`src/rtl/keypad_debounce_encoder_pkg.sv`:
```
// Shared constants, encoder state type and bit-vector helpers for the keypad
// conditioning block feeding the mole-game main FSM.
package keypad_debounce_encoder_pkg;

    localparam int NUM_KEYS = 11;

    localparam logic [3:0] KEY_START    = 4'd10;
    localparam logic [3:0] KEY_MOLE_MIN = 4'd1;
    localparam logic [3:0] KEY_MOLE_MAX = 4'd8;

    typedef enum logic [1:0] {
        IDLE = 2'd0,
        HELD = 2'd1,
        WAIT = 2'd2,
        JAM  = 2'd3
    } enc_state_e;

    // Clearing the lowest set bit leaves something only if two or more were set.
    function automatic logic popcount_gt1(input logic [15:0] vec);
        return (vec & (vec - 16'd1)) != 16'd0;
    endfunction

    function automatic logic [3:0] onehot_index(input logic [15:0] vec);
        logic [3:0] idx;
        idx = 4'd0;
        for (int i = 0; i < 16; i++) begin
            if (vec[i]) begin
                idx = 4'(i);
            end
        end
        return idx;
    endfunction

endpackage

```
`src/rtl/keypad_debounce_encoder_if.sv`:
```
// Key lines in, encoded press status out; master is the encoder, slave its user.
interface keypad_debounce_encoder_if #(
    parameter int NUM_KEYS = 11
) ();
    logic [NUM_KEYS-1:0] key_button_in;
    logic                button_pressed;
    logic [3:0]          button_value;
    logic                press_pulse;
    logic                jam;

    modport master (
        input  key_button_in,
        output button_pressed,
        output button_value,
        output press_pulse,
        output jam
    );

    modport slave (
        output key_button_in,
        input  button_pressed,
        input  button_value,
        input  press_pulse,
        input  jam
    );
endinterface

```
`src/rtl/keypad_debounce_encoder_key_debounce_ch.sv`:
```
// One debounce channel: a shift history sampled on the shared tick; the level
// only moves once the whole history agrees.
module key_debounce_ch #(
    parameter int STABLE_SAMPLES = 8
) (
    input  logic clk_1mhz,
    input  logic rst_n,
    input  logic sync_bit,
    input  logic tick,
    output logic db
);
    logic [STABLE_SAMPLES-1:0] hist_r;
    logic [STABLE_SAMPLES-1:0] hist_next_s;
    logic                      db_r;

    // History with the current synced sample shifted in
    always_comb begin
        hist_next_s = {hist_r[STABLE_SAMPLES-2:0], sync_bit};
    end

    // Sample on tick; change level only on a unanimous history
    always_ff @(posedge clk_1mhz or negedge rst_n) begin
        if (!rst_n) begin
            hist_r <= {STABLE_SAMPLES{1'b0}};
            db_r   <= 1'b0;
        end else if (tick) begin
            hist_r <= hist_next_s;
            if (&hist_next_s) begin
                db_r <= 1'b1;
            end else if (~|hist_next_s) begin
                db_r <= 1'b0;
            end else begin
                db_r <= db_r;
            end
        end else begin
            hist_r <= hist_r;
            db_r   <= db_r;
        end
    end

    assign db = db_r;
endmodule

```
`src/rtl/keypad_debounce_encoder.sv`:
```
// Keypad front end: synchronise, debounce on a shared tick, then accept a single
// key press (multi-key presses are jammed and never reported).
module keypad_debounce_encoder #(
    parameter int NUM_KEYS       = keypad_debounce_encoder_pkg::NUM_KEYS,
    parameter int TICK_CYCLES    = 1000,
    parameter int STABLE_SAMPLES = 8,
    parameter bit ACTIVE_LOW     = 1'b0
) (
    input  logic                        clk_1mhz,
    input  logic                        rst_n,
    keypad_debounce_encoder_if.master   bus
);
    import keypad_debounce_encoder_pkg::*;

    localparam int CNT_W = (TICK_CYCLES > 1) ? $clog2(TICK_CYCLES) : 1;

    logic [NUM_KEYS-1:0] sync1_r, sync2_r, key_sync_s, db_s;
    logic [15:0]         db_ext_s;
    logic [CNT_W-1:0]    cnt_r;
    logic                tick_s;

    enc_state_e  state_r, state_next_s;
    logic        pressed_r, pressed_next_s;
    logic [3:0]  value_r, value_next_s;
    logic        pulse_r, pulse_next_s;
    logic        jam_r, jam_next_s;

    // Two-flop synchroniser, resetting to the released line level
    always_ff @(posedge clk_1mhz or negedge rst_n) begin
        if (!rst_n) begin
            sync1_r <= {NUM_KEYS{ACTIVE_LOW}};
            sync2_r <= {NUM_KEYS{ACTIVE_LOW}};
        end else begin
            sync1_r <= bus.key_button_in;
            sync2_r <= sync1_r;
        end
    end

    // Normalise to 1 = pressed
    always_comb begin
        if (ACTIVE_LOW) begin
            key_sync_s = ~sync2_r;
        end else begin
            key_sync_s = sync2_r;
        end
    end

    // Free-running sample tick counter
    always_ff @(posedge clk_1mhz or negedge rst_n) begin
        if (!rst_n) begin
            cnt_r <= {CNT_W{1'b0}};
        end else if (tick_s) begin
            cnt_r <= {CNT_W{1'b0}};
        end else begin
            cnt_r <= cnt_r + CNT_W'(1);
        end
    end

    assign tick_s = (cnt_r == CNT_W'(TICK_CYCLES - 1));

    for (genvar g = 0; g < NUM_KEYS; g++) begin : g_ch
        key_debounce_ch #(.STABLE_SAMPLES(STABLE_SAMPLES)) u_ch (
            .clk_1mhz (clk_1mhz),
            .rst_n    (rst_n),
            .sync_bit (key_sync_s[g]),
            .tick     (tick_s),
            .db       (db_s[g])
        );
    end

    // Widen the debounced vector so helpers and value_r indexing fit 4 bits
    always_comb begin
        db_ext_s               = 16'd0;
        db_ext_s[NUM_KEYS-1:0] = db_s;
    end

    // Encoder next-state and next-output logic
    always_comb begin
        state_next_s   = state_r;
        pressed_next_s = pressed_r;
        value_next_s   = value_r;
        pulse_next_s   = 1'b0;
        jam_next_s     = jam_r;
        case (state_r)
            IDLE: begin
                if (db_ext_s == 16'd0) begin
                    state_next_s = IDLE;
                end else if (popcount_gt1(db_ext_s)) begin
                    jam_next_s   = 1'b1;
                    state_next_s = JAM;
                end else begin
                    value_next_s   = onehot_index(db_ext_s);
                    pressed_next_s = 1'b1;
                    pulse_next_s   = 1'b1;
                    state_next_s   = HELD;
                end
            end
            HELD: begin
                if (!db_ext_s[value_r]) begin
                    pressed_next_s = 1'b0;
                    state_next_s   = WAIT;
                end else begin
                    state_next_s = HELD;
                end
            end
            WAIT: begin
                if (db_ext_s == 16'd0) begin
                    state_next_s = IDLE;
                end else begin
                    state_next_s = WAIT;
                end
            end
            JAM: begin
                if (db_ext_s == 16'd0) begin
                    jam_next_s   = 1'b0;
                    state_next_s = IDLE;
                end else begin
                    state_next_s = JAM;
                end
            end
            default: begin
                state_next_s   = IDLE;
                pressed_next_s = 1'b0;
                jam_next_s     = 1'b0;
            end
        endcase
    end

    // Encoder state and registered outputs
    always_ff @(posedge clk_1mhz or negedge rst_n) begin
        if (!rst_n) begin
            state_r   <= IDLE;
            pressed_r <= 1'b0;
            value_r   <= 4'd0;
            pulse_r   <= 1'b0;
            jam_r     <= 1'b0;
        end else begin
            state_r   <= state_next_s;
            pressed_r <= pressed_next_s;
            value_r   <= value_next_s;
            pulse_r   <= pulse_next_s;
            jam_r     <= jam_next_s;
        end
    end

    assign bus.button_pressed = pressed_r;
    assign bus.button_value   = value_r;
    assign bus.press_pulse    = pulse_r;
    assign bus.jam            = jam_r;
endmodule
```
`src/flat_wrapper.sv`:
```
// flat-port wrapper written by rule: the top's interface ports become plain ports
module keypad_debounce_encoder_flat import keypad_debounce_encoder_pkg::*;
#(
    parameter int NUM_KEYS       = keypad_debounce_encoder_pkg::NUM_KEYS,
    parameter int TICK_CYCLES    = 1000,
    parameter int STABLE_SAMPLES = 8,
    parameter bit ACTIVE_LOW     = 1'b0
)
  (clk_1mhz, rst_n, bus_key_button_in, bus_button_pressed, bus_button_value, bus_press_pulse, bus_jam);
  keypad_debounce_encoder_if #(.NUM_KEYS(NUM_KEYS)) bus_i ();
  input  logic clk_1mhz;
  input  logic rst_n;
  input wire logic [$bits(bus_i.key_button_in)-1:0] bus_key_button_in;
  output wire logic [$bits(bus_i.button_pressed)-1:0] bus_button_pressed;
  output wire logic [$bits(bus_i.button_value)-1:0] bus_button_value;
  output wire logic [$bits(bus_i.press_pulse)-1:0] bus_press_pulse;
  output wire logic [$bits(bus_i.jam)-1:0] bus_jam;
  assign bus_i.key_button_in = bus_key_button_in;
  assign bus_button_pressed = bus_i.button_pressed;
  assign bus_button_value = bus_i.button_value;
  assign bus_press_pulse = bus_i.press_pulse;
  assign bus_jam = bus_i.jam;
  keypad_debounce_encoder #(.NUM_KEYS(NUM_KEYS), .TICK_CYCLES(TICK_CYCLES), .STABLE_SAMPLES(STABLE_SAMPLES), .ACTIVE_LOW(ACTIVE_LOW)) u_core (.clk_1mhz(clk_1mhz), .rst_n(rst_n), .bus(bus_i));
endmodule
```
`config.mk`:
```
export PLATFORM = ihp-sg13g2
export DESIGN_NAME = keypad_debounce_encoder_flat
export DESIGN_NICKNAME = d
export VERILOG_FILES = /design/src/rtl/keypad_debounce_encoder_pkg.sv /design/src/rtl/keypad_debounce_encoder_if.sv /design/src/rtl/keypad_debounce_encoder_key_debounce_ch.sv /design/src/rtl/keypad_debounce_encoder.sv /design/src/flat_wrapper.sv
export SDC_FILE = /design/constraint.sdc
export NUM_CORES = 1
export LEC_CHECK = 0
export BUFFER_PORTS_ARGS = -buffer_cell sg13g2_buf_2
export CORE_AREA = 18 18 170 173
export DETAILED_ROUTE_END_ITERATION = 16
export DIE_AREA = 0 0 188 191
export SYNTH_ARGS = -nofsm -noshare
export SYNTH_HDL_FRONTEND = slang
export SYNTH_HIERARCHICAL = 1
export SYNTH_SLANG_ARGS = --single-unit
```
`constraint.sdc`:
```
create_clock -name clk_1mhz -period 5.25 [get_ports clk_1mhz]
set_input_delay 0.525 -clock clk_1mhz [delete_from_list [all_inputs] [get_ports clk_1mhz]]
set_output_delay 0.525 -clock clk_1mhz [all_outputs]
set_load 0.01 [all_outputs]
```
==> reports/results.md, run 1 <==
Critical path
- **combined buffer and inverter count along the critical path** 5
- **crit path capture type** register
- **CP peak stage delay** 0.33 ns
- **dominant delay contributor by cell family on the critical path** buffers and inverters
- **ordered cell list for the critical path** nand3_1 > nor3_1 > inv_1 > nor3_1 > buf_1 > buf_1 > buf_1 > buf_1 > mux2_2
- **CP arrival** 2.31 ns
- **launching point of the worst reg2reg path** u_core/cnt_r[6]$_DFF_PN0_
- **Max Fanout on Critical Path** 8
- **required time of the worst setup path** 5.49 ns
- **Worst Setup SP** u_core/cnt_r[6]$_DFF_PN0_
- **startpoint-to-endpoint class of the critical path** reg -> reg
- **Critical Path Most Common Cell** buf_1
- **CP max-delay cell** nor3_1
- **CP startpoint kind** register

Synthesis
- **post-synthesis average cell area** 22.8 um2
- **main flop type after synthesis** dfrbpq_1
- **combinational family with the most area after synthesis** simple AND/OR/NAND/NOR gates
- **number of distinct library cells after synthesis** 26
- **post-synthesis simple-gate area fraction** 0.143
- **xor and xnor area share after synthesis** 0.0115
- **portion of netlist area occupied by mux cells** 0.121
- **Mapped Nets** 458
- **Netlist Area Pre-Place** 10,100 um2
- **post-synthesis cell count** 445
- **compound-gate portion of the synthesized area** 0.0537
- **proportion of synthesized chip area in sequential cells** 0.624
- **Synth warnings** 15
- **total of flip-flops plus latches after synthesis** 129

STA
- **Sum Neg Setup Slack** 0 ns
- **min cycle time layout** 2.07 ns
- **count of final hold-check violations** 0
- **Worst-Margin Slew** 0.416 ns
- **number of pins with negative max-slew slack in the final report** 0
- **setup repair after global routing missed its margin** no
- **ratio of final minimum period to clock period** 0.394
- **setup violation total in the final timing report** 0
- **upper clock frequency limit** 0.484 GHz
- **relative slew slack** 0.834
- **setup skew after layout** 0.00811 ns
- **pins over their fanout limit** 1
- **WHS** 0.187 ns

GRT
- **first-pass GRT wire length** 23,100 um
- **Metal3 Resource Use GR** 0.0845
- **Metal2 Resource Use GR** 0.137
- **remaining global-route overflow** 0
- **vias in the first global route** 3,790
- **largest net degree at the start of global routing** 17
- **number of antenna violations at the first check in global routing** 0
- **all-layer global routing usage** 0.0539
- **fraction of Metal4 tracks used by global routing** 0.000377
- **most congested layer reported by global routing** Metal2

Status
- **status** finished with violations
- **failing checks** max-fanout violations

Floorplan
- **placeable core region** 22,900 um2
- **number of top-level pins** 20
- **number of core rows** 40
- **Die H** 191 um
- **number of well-tap cells placed** 0
- **starting density of the core** 0.442
- **Die Wd** 188 um
- **die area** 35,900 um2

Route
- **detailed-router iteration count before antenna repair** 4
- **total Metal4 wirelength after detailed routing** 280 um
- **total length of routed wires** 13,400 um
- **DRC errors left** 0
- **remaining antenna violation count after routing** 0
- **Metal3 wire length** 5870 um
- **length of routed wiring on Metal2** 7250 um
- **total number of vias** 3,591
- **vias per cell** 6.66
- **initial DRC count** 240
- **average routed wire per standard cell** 24.9 um

Clock tree
- **TritonCTS clock tree** done
- **cts hold-fix bufs** 0
- **number of levels in the clock H-tree** 5
- **sink count of the clock tree** 129
- **CTS buffer count** 49
- **clock insertion delay at the later pin of the skew report** 0.37 ns
- **clock root buffer master** buf_8
- **maximum count of clock buffers along a single path** 3
- **clock slew at the register clock pins of the worst setup and hold paths** 0.03 ns
- **# resized after CTS** 0
- **number of post-CTS setup repair buffers** 0

Final layout
- **antenna diode instance count** 0
- **fill cell count** 1,223
- **number of nets in the layout** 553
- **Area growth syn-to-layout** 16.4%
- **final std cells w/o fill** 539
- **share of final-layout standard cells stronger than drive strength 1** 0.173

Min path
- **hold path startpoint** u_core/sync1_r[0]$_DFF_PN0_
- **class of the most critical hold timing path** reg -> reg

Placed design
- **routability cong.** 0.457
- **hpwl dp** 9260 um
- **Port Buf Inserts** 19
- **DP Cell Count** 489

Pwr
- **Psw** 0.000368 W
- **Peak VDD IR** 2380 uV
- **Combinational Power Share** 0.007
- **switching fraction of total power** 0.141
- **share of power burned in the clock network** 0.481
- **sequential power share** 0.512
- **areal power density over the cells** 221 nW/um2
- **Static Leakage** 783 nW
- **Internal Pwr Total** 0.00224 W

Job
- **max-cap violation count** 0

-- worst paths after layout --
path,end,depth (start not counted),slack [ns]
max,u_core/g_ch[4].u_ch/hist_r[6]$_DFFE_PN0P_,9,3.18
min,u_core/key_sync_s[0]$_DFF_PN0_,0,0.19
max reg2reg,u_core/g_ch[4].u_ch/hist_r[6]$_DFFE_PN0P_,9,3.18
min reg2reg,u_core/key_sync_s[0]$_DFF_PN0_,0,0.19
max in group asynchronous,u_core/g_ch[6].u_ch/hist_r[2]$_DFFE_PN0P_,6,3.72
min in group asynchronous,u_core/sync1_r[9]$_DFF_PN0_,1,0.36
-- worst reg2reg max path, stage delays in order (launching register included) --
cell and delay (ns):
dfrbpq_1 0.21, nand3_1 0.12, nor3_1 0.20, inv_1 0.06, nor3_1 0.33, buf_1 0.21
buf_1 0.17, buf_1 0.21, buf_1 0.23, mux2_2 0.22
-- through the flow --
step                       util  cell area (um2)  total power (W)  worst slack, ns
after global placement    0.448            10300          0.00136             3.29
after floorplan               -            10100          0.00135             3.05
final                     0.514            11800          0.00261             3.18
after CTS                 0.514            11800          0.00262             3.20
after detailed placement  0.448            10300          0.00136             3.20
after global routing      0.514            11800          0.00267             2.97
-- cells by family after synthesis --
kind of cell,count (synthesis)
flip-flops,129
AND/OR/NAND/NOR,142
XOR/XNOR,8
AO/OA/AOI/OAI,54
buffers and inverters,48
multiplexers,64
-- cell usage in the layout (no fill, tap or decap), drive strengths merged, types with 11 or more instances in the layout --
cell type and n:
nand3 14, nor4 13, mux2 62, nand2 31
buf 106, nor2 11, inv 36, o21ai 31
a21o 13, dfrbpq 129, nor3 35, nand4 23
-- flip-flops by register name (all words and copies together), names as in the netlist --
signal,flops
u_core/bus.jam,1
u_core/bus.button_pressed,1
u_core/state_r,2
u_core/bus.button_value,4
u_core/g_ch.u_ch/hist_r,77
u_core/cnt_r,10
u_core/key_sync_s,11
u_core/sync1_r,11
u_core/g_ch.u_ch/db,11
u_core/bus.press_pulse,1
-- synthesized netlist by cell type, types with 2 or more instances --
library cell / n / area, um2
nor4_2: 13 / 283
nor3_1: 35 / 318
inv_1: 35 / 191
nand4_1: 23 / 250
nand2b_1: 5 / 45.4
a21o_1: 13 / 165
a21oi_1: 6 / 54.4
buf_8: 12 / 283
mux2_1: 51 / 925
xnor2_1: 5 / 72.6
or2_1: 3 / 27.2
and3_1: 3 / 38.1
nand2_1: 30 / 218
nor2_1: 11 / 79.8
dfrbpq_1: 129 / 6320
a22oi_1: 4 / 43.4
mux4_1: 2 / 76.2
xor2_1: 3 / 43.5
and4_1: 2 / 29.0
o21ai_1: 31 / 281
mux2_2: 11 / 220
nand3_1: 14 / 127
-- power by group through the flow --
stage	Clock, W	Sequential (W)	Combinational, W
2_1_floorplan	0	0.00134	0.00000168
3_3_place_gp	0	0.00134	0.0000194
3_5_place_dp	0	0.00134	0.0000199
4_1_cts	0.00127	0.00133	0.0000200
5_1_grt	0.00131	0.00133	0.0000219
6_report	0.00125	0.00133	0.0000192
-- routing by layer --
metal,vias to the layer above,share of wire
Metal3,49,0.44
Metal5,-,0
Metal4,0,0.021
Metal2,1654,0.54
Metal1,1888,-
-- cell type report --
cell class                 count  area (um2)  share of cell area
clock inverter                 1        5.44            0.000462
inverter                      35         191              0.0162
multi-input combinational    268        3330               0.282
sequential                   129        6320               0.536
timing repair buffer          57         448              0.0380
clock buffer                  49        1500               0.128
(Power assumes the default switching activity.)
==> inputs of run 2 (changes only) <==
- clock period: 5.25 -> 2.08 ns (I/O delays scaled with it)
==> reports/results.md, run 2 (synthesis results as in run 1) <==
Status
- **status** finished with violations
- **failing checks** max-fanout violations

Clock tree
- **clock insertion delay at the later pin of the skew report** 0.36 ns
- **maximum count of clock buffers along a single path** 3
- **number of post-CTS setup repair buffers** 0
- **number of levels in the clock H-tree** 5
- **TritonCTS clock tree** done
- **CTS buffer count** 49
- **clock slew at the register clock pins of the worst setup and hold paths** 0.02 ns
- **clock root buffer master** buf_8
- **sink count of the clock tree** 129

Floorplan
- **Die Wd** 188 um
- **placeable core region** 22,900 um2
- **starting density of the core** 0.442
- **number of core rows** 40
- **number of top-level pins** 20
- **Die H** 191 um
- **number of well-tap cells placed** 0
- **die area** 35,900 um2

Final layout
- **antenna diode instance count** 0
- **max reg flops** 77
- **share of final-layout standard cells stronger than drive strength 1** 0.186
- **number of nets in the layout** 569
- **commonest non-fill, non-tap cell in the layout** dfrbpq_1
- **final std cells w/o fill** 555
- **Area growth syn-to-layout** 19.0%
- **Top reg by flops** u_core/g_ch.u_ch/hist_r
- **most used cells in the layout excluding fill and tap cells** dfrbpq_1 (129), mux2_1 (51), inv_1 (36), buf_8 (35)

STA
- **number of pins with negative max-slew slack in the final report** 0
- **Worst-Margin Slew** 0.391 ns
- **setup violation total in the final timing report** 0
- **count of final hold-check violations** 0
- **relative slew slack** 0.844
- **pins over their fanout limit** 1
- **ratio of final minimum period to clock period** 0.796
- **upper clock frequency limit** 0.604 GHz
- **setup skew after layout** 0.00474 ns
- **min cycle time layout** 1.66 ns
- **setup repair after global routing missed its margin** no
- **Sum Neg Setup Slack** 0 ns

Route
- **initial DRC count** 167
- **DRC errors left** 0
- **total length of routed wires** 13,300 um
- **total number of vias** 3,565
- **vias per cell** 6.42
- **average routed wire per standard cell** 24.0 um
- **remaining antenna violation count after routing** 0
- **detailed-router iteration count before antenna repair** 4

Critical path
- **CP startpoint kind** register
- **startpoint-to-endpoint class of the critical path** reg -> reg
- **required time of the worst setup path** 2.32 ns
- **CP arrival** 1.90 ns
- **Max Fanout on Critical Path** 8
- **crit path capture type** register

GRT
- **vias in the first global route** 3,768
- **first-pass GRT wire length** 22,500 um
- **number of antenna violations at the first check in global routing** 0
- **all-layer global routing usage** 0.0528
- **remaining global-route overflow** 0
- **largest net degree at the start of global routing** 17

Placed design
- **routability cong.** 0.466
- **DP Cell Count** 494
- **hpwl dp** 9170 um
- **Port Buf Inserts** 19

Pwr
- **Static Leakage** 772 nW
- **areal power density over the cells** 546 nW/um2
- **Peak VDD IR** 7620 uV

Job
- **max-cap violation count** 0

Min path
- **class of the most critical hold timing path** in -> async

[run 2: cell types whose count changed in the layout (fill, tap and decap cells not counted), sizes merged]
| cell | before | now |
|---|---|---|
| dlygate4sd3 | 0 | 11 |
| buf | 106 | 111 |
[run 2: where the power goes]
group          total [W]  internal, W  switching [W]
Combinational  0.0000633    0.0000259      0.0000373
Sequential       0.00337      0.00336     0.00000706
Clock            0.00316      0.00227       0.000883
[run 2: worst paths after layout]
check                                             from                                         to  slack [ns]  cells after the start
min                                              rst_n  u_core/g_ch[8].u_ch/hist_r[1]$_DFFE_PN0P_        0.07                      1
max reg2reg                  u_core/cnt_r[6]$_DFF_PN0_         u_core/g_ch[3].u_ch/db$_DFFE_PN0P_        0.42                      9
min reg2reg                u_core/sync1_r[2]$_DFF_PN0_             u_core/key_sync_s[2]$_DFF_PN0_        0.19                      0
max in group asynchronous                        rst_n  u_core/g_ch[5].u_ch/hist_r[4]$_DFFE_PN0P_        1.39                      4
min in group clk_1mhz      u_core/sync1_r[2]$_DFF_PN0_             u_core/key_sync_s[2]$_DFF_PN0_        0.19                      0
max                          u_core/cnt_r[6]$_DFF_PN0_         u_core/g_ch[3].u_ch/db$_DFFE_PN0P_        0.42                      9
[run 2: area by class of cell]
type                       instances  area [um2]
clock buffer                      49        1500
clock inverter                     1        5.44
fill                            1195       10900
inverter                          35         191
multi-input combinational        268        3330
sequential                       129        6320
timing repair buffer              73         709
[run 2: critical path: stages, from the launching register on]
cell and delay, ns:
dfrbpq_1 0.21, nand3_1 0.12, nor3_1 0.19, inv_1 0.08, nor3_2 0.26, buf_8 0.17
buf_1 0.17, nand2_1 0.11, nor3_1 0.14, a21o_1 0.10
[run 2: metal layers]
metal   GRT usage  routed length (um)  vias up
Metal1          -                   -     1919
Metal2      0.130                7170     1623
Metal4          0                  81        0
Metal3     0.0864                6080       23
Metal5          0                   0        -
[run 2: what timing repair did]
item,CTS,global route
gates resized for setup,0,0
hold endpoints to repair,11,0
hold buffers,11,0
endpoints found under the setup margin,0,0
[run 2: through the flow]
| stage | total power, W | utilization | worst slack, ns | hold slack (ns) | cell area [um2] |
|---|---|---|---|---|---|
| after floorplan | 0.00340 | - | 0.412 | 0.184 | 10100 |
| after global placement | 0.00344 | 0.452 | 0.525 | 0.184 | 10400 |
| after detailed placement | 0.00344 | 0.452 | 0.463 | 0.184 | 10400 |
| after CTS | 0.00664 | 0.526 | 0.428 | 0.0687 | 12100 |
| after global routing | 0.00676 | 0.526 | 0.243 | 0.0644 | 12100 |
| final | 0.00659 | 0.526 | 0.425 | 0.0692 | 12100 |
==> inputs of run 3 (changes only) <==
- clock period: 2.08 -> 1.7 ns (I/O delays scaled with it)
==> reports/results.md, run 3 (synthesis results as in run 1) <==
Critical path
- **CP peak stage delay** 0.22 ns
- **CP startpoint kind** register
- **ordered cell list for the critical path** nand3_1 > nor3_2 > inv_1 > nor3_2 > buf_2 > buf_1 > nand2_1 > nor3_1 > a21o_1
- **combined buffer and inverter count along the critical path** 3
- **startpoint-to-endpoint class of the critical path** reg -> reg
- **required time of the worst setup path** 1.95 ns
- **CP max-delay cell** dfrbpq_1
- **Critical Path Most Common Cell** nor3_2
- **CP arrival** 1.76 ns
- **Max Fanout on Critical Path** 8
- **dominant delay contributor by cell family on the critical path** simple AND/OR/NAND/NOR gates
- **crit path capture type** register

Clock tree
- **clock root buffer master** buf_8
- **number of levels in the clock H-tree** 5
- **clock insertion delay at the later pin of the skew report** 0.37 ns
- **number of post-CTS setup repair buffers** 0
- **maximum count of clock buffers along a single path** 3
- **clock slew at the register clock pins of the worst setup and hold paths** 0.03 ns
- **CTS buffer count** 49
- **sink count of the clock tree** 129
- **TritonCTS clock tree** done

Job
- **max-cap violation count** 0

Route
- **vias per cell** 6.36
- **total length of routed wires** 13,500 um
- **top routing layer in use** Metal4
- **average routed wire per standard cell** 24.1 um
- **remaining antenna violation count after routing** 0
- **initial DRC count** 125
- **detailed-router iteration count before antenna repair** 4
- **length of routed wiring on Metal2** 7390 um
- **Metal3 wire length** 6050 um
- **DRC errors left** 0
- **total Metal4 wirelength after detailed routing** 93 um
- **total number of vias** 3,568

Final layout
- **fraction of the core area covered by cells at the end of the flow** 0.527
- **number of nets in the layout** 575
- **Area growth syn-to-layout** 19.2%
- **antenna diode instance count** 0
- **share of final-layout standard cells stronger than drive strength 1** 0.180
- **max reg flops** 77
- **most used cells in the layout excluding fill and tap cells** dfrbpq_1 (129), mux2_1 (51), buf_1 (43), inv_1 (36)
- **Top reg by flops** u_core/g_ch.u_ch/hist_r
- **commonest non-fill, non-tap cell in the layout** dfrbpq_1
- **fill cell count** 1,208

STA
- **relative slew slack** 0.905
- **min cycle time layout** 1.51 ns
- **setup skew after layout** 0.0124 ns
- **number of pins with negative max-slew slack in the final report** 0
- **count of final hold-check violations** 0
- **upper clock frequency limit** 0.662 GHz
- **ratio of final minimum period to clock period** 0.889
- **Worst-Margin Slew** 0.238 ns
- **pins over their fanout limit** 1
- **setup repair after global routing missed its margin** no
- **Sum Neg Setup Slack** 0 ns
- **setup violation total in the final timing report** 0

Pwr
- **Peak VDD IR** 15,900 uV
- **areal power density over the cells** 668 nW/um2
- **Static Leakage** 770 nW

Floorplan
- **die area** 35,900 um2
- **number of core rows** 40
- **number of top-level pins** 20
- **placeable core region** 22,900 um2
- **Die H** 191 um
- **number of well-tap cells placed** 0
- **starting density of the core** 0.442
- **Die Wd** 188 um

Min path
- **class of the most critical hold timing path** in -> async

Status
- **failing checks** max-fanout violations
- **status** finished with violations

GRT
- **all-layer global routing usage** 0.0540
- **remaining global-route overflow** 0
- **largest net degree at the start of global routing** 17
- **vias in the first global route** 3,772
- **number of antenna violations at the first check in global routing** 0
- **first-pass GRT wire length** 22,800 um

Placed design
- **routability cong.** 0.468
- **hpwl dp** 9230 um
- **Port Buf Inserts** 19

run 3: cell count changes in the layout (fill, tap and decap cells not counted), sizes merged:
cell,previous run,this run
buf,111,117
run 3: layout make-up:
cell class / count / area, um2 / area share
clock inverter: 1 / 5.44 / 0.000450
inverter: 35 / 191 / 0.0158
multi-input combinational: 268 / 3340 / 0.276
sequential: 129 / 6320 / 0.523
timing repair buffer: 79 / 724 / 0.0599
clock buffer: 49 / 1500 / 0.124
run 3: per-layer routing:
metal   up-vias  track usage
Metal1     1924            -
Metal2     1612        0.135
Metal3       32       0.0868
Metal4        0            0
Metal5        -            0
run 3: worst paths after layout:
path | slack (ns) | start | to | depth (start not counted)
max | 0.19 | u_core/cnt_r[6]$_DFF_PN0_ | u_core/g_ch[3].u_ch/db$_DFFE_PN0P_ | 9
min | 0.06 | rst_n | u_core/g_ch[7].u_ch/hist_r[0]$_DFFE_PN0P_ | 1
max reg2reg | 0.19 | u_core/cnt_r[6]$_DFF_PN0_ | u_core/g_ch[3].u_ch/db$_DFFE_PN0P_ | 9
min reg2reg | 0.19 | u_core/sync1_r[2]$_DFF_PN0_ | u_core/key_sync_s[2]$_DFF_PN0_ | 0
max in group asynchronous | 1.09 | rst_n | u_core/g_ch[0].u_ch/hist_r[5]$_DFFE_PN0P_ | 3
min in group clk_1mhz | 0.19 | u_core/sync1_r[2]$_DFF_PN0_ | u_core/key_sync_s[2]$_DFF_PN0_ | 0
run 3: through the flow:
stage	total power, W	setup slack [ns]	cell area [um2]	std cells	hold WS, ns
floorplan	0.00415	0.0323	10100	445	0.184
global placement	0.00421	0.207	10400	500	0.184
detailed placement	0.00422	0.156	10400	500	0.184
CTS	0.00813	0.144	12100	561	0.0583
global route	0.00830	0.0164	12100	561	0.0434
finish	0.00807	0.189	12100	561	0.0571
run 3: what timing repair did:
item                                    4_1_cts  5_1_grt
endpoints found under the hold margin        11        0
endpoints found under the setup margin        0        3
gates resized for setup                       0        1
hold buffers                                 11        0
run 3: power by group:
group	total (W)	switching (W)	internal (W)
Clock	0.00387	0.00109	0.00278
Sequential	0.00412	0.00000907	0.00411
Combinational	0.0000797	0.0000469	0.0000327
Total	0.00807	0.00114	0.00693
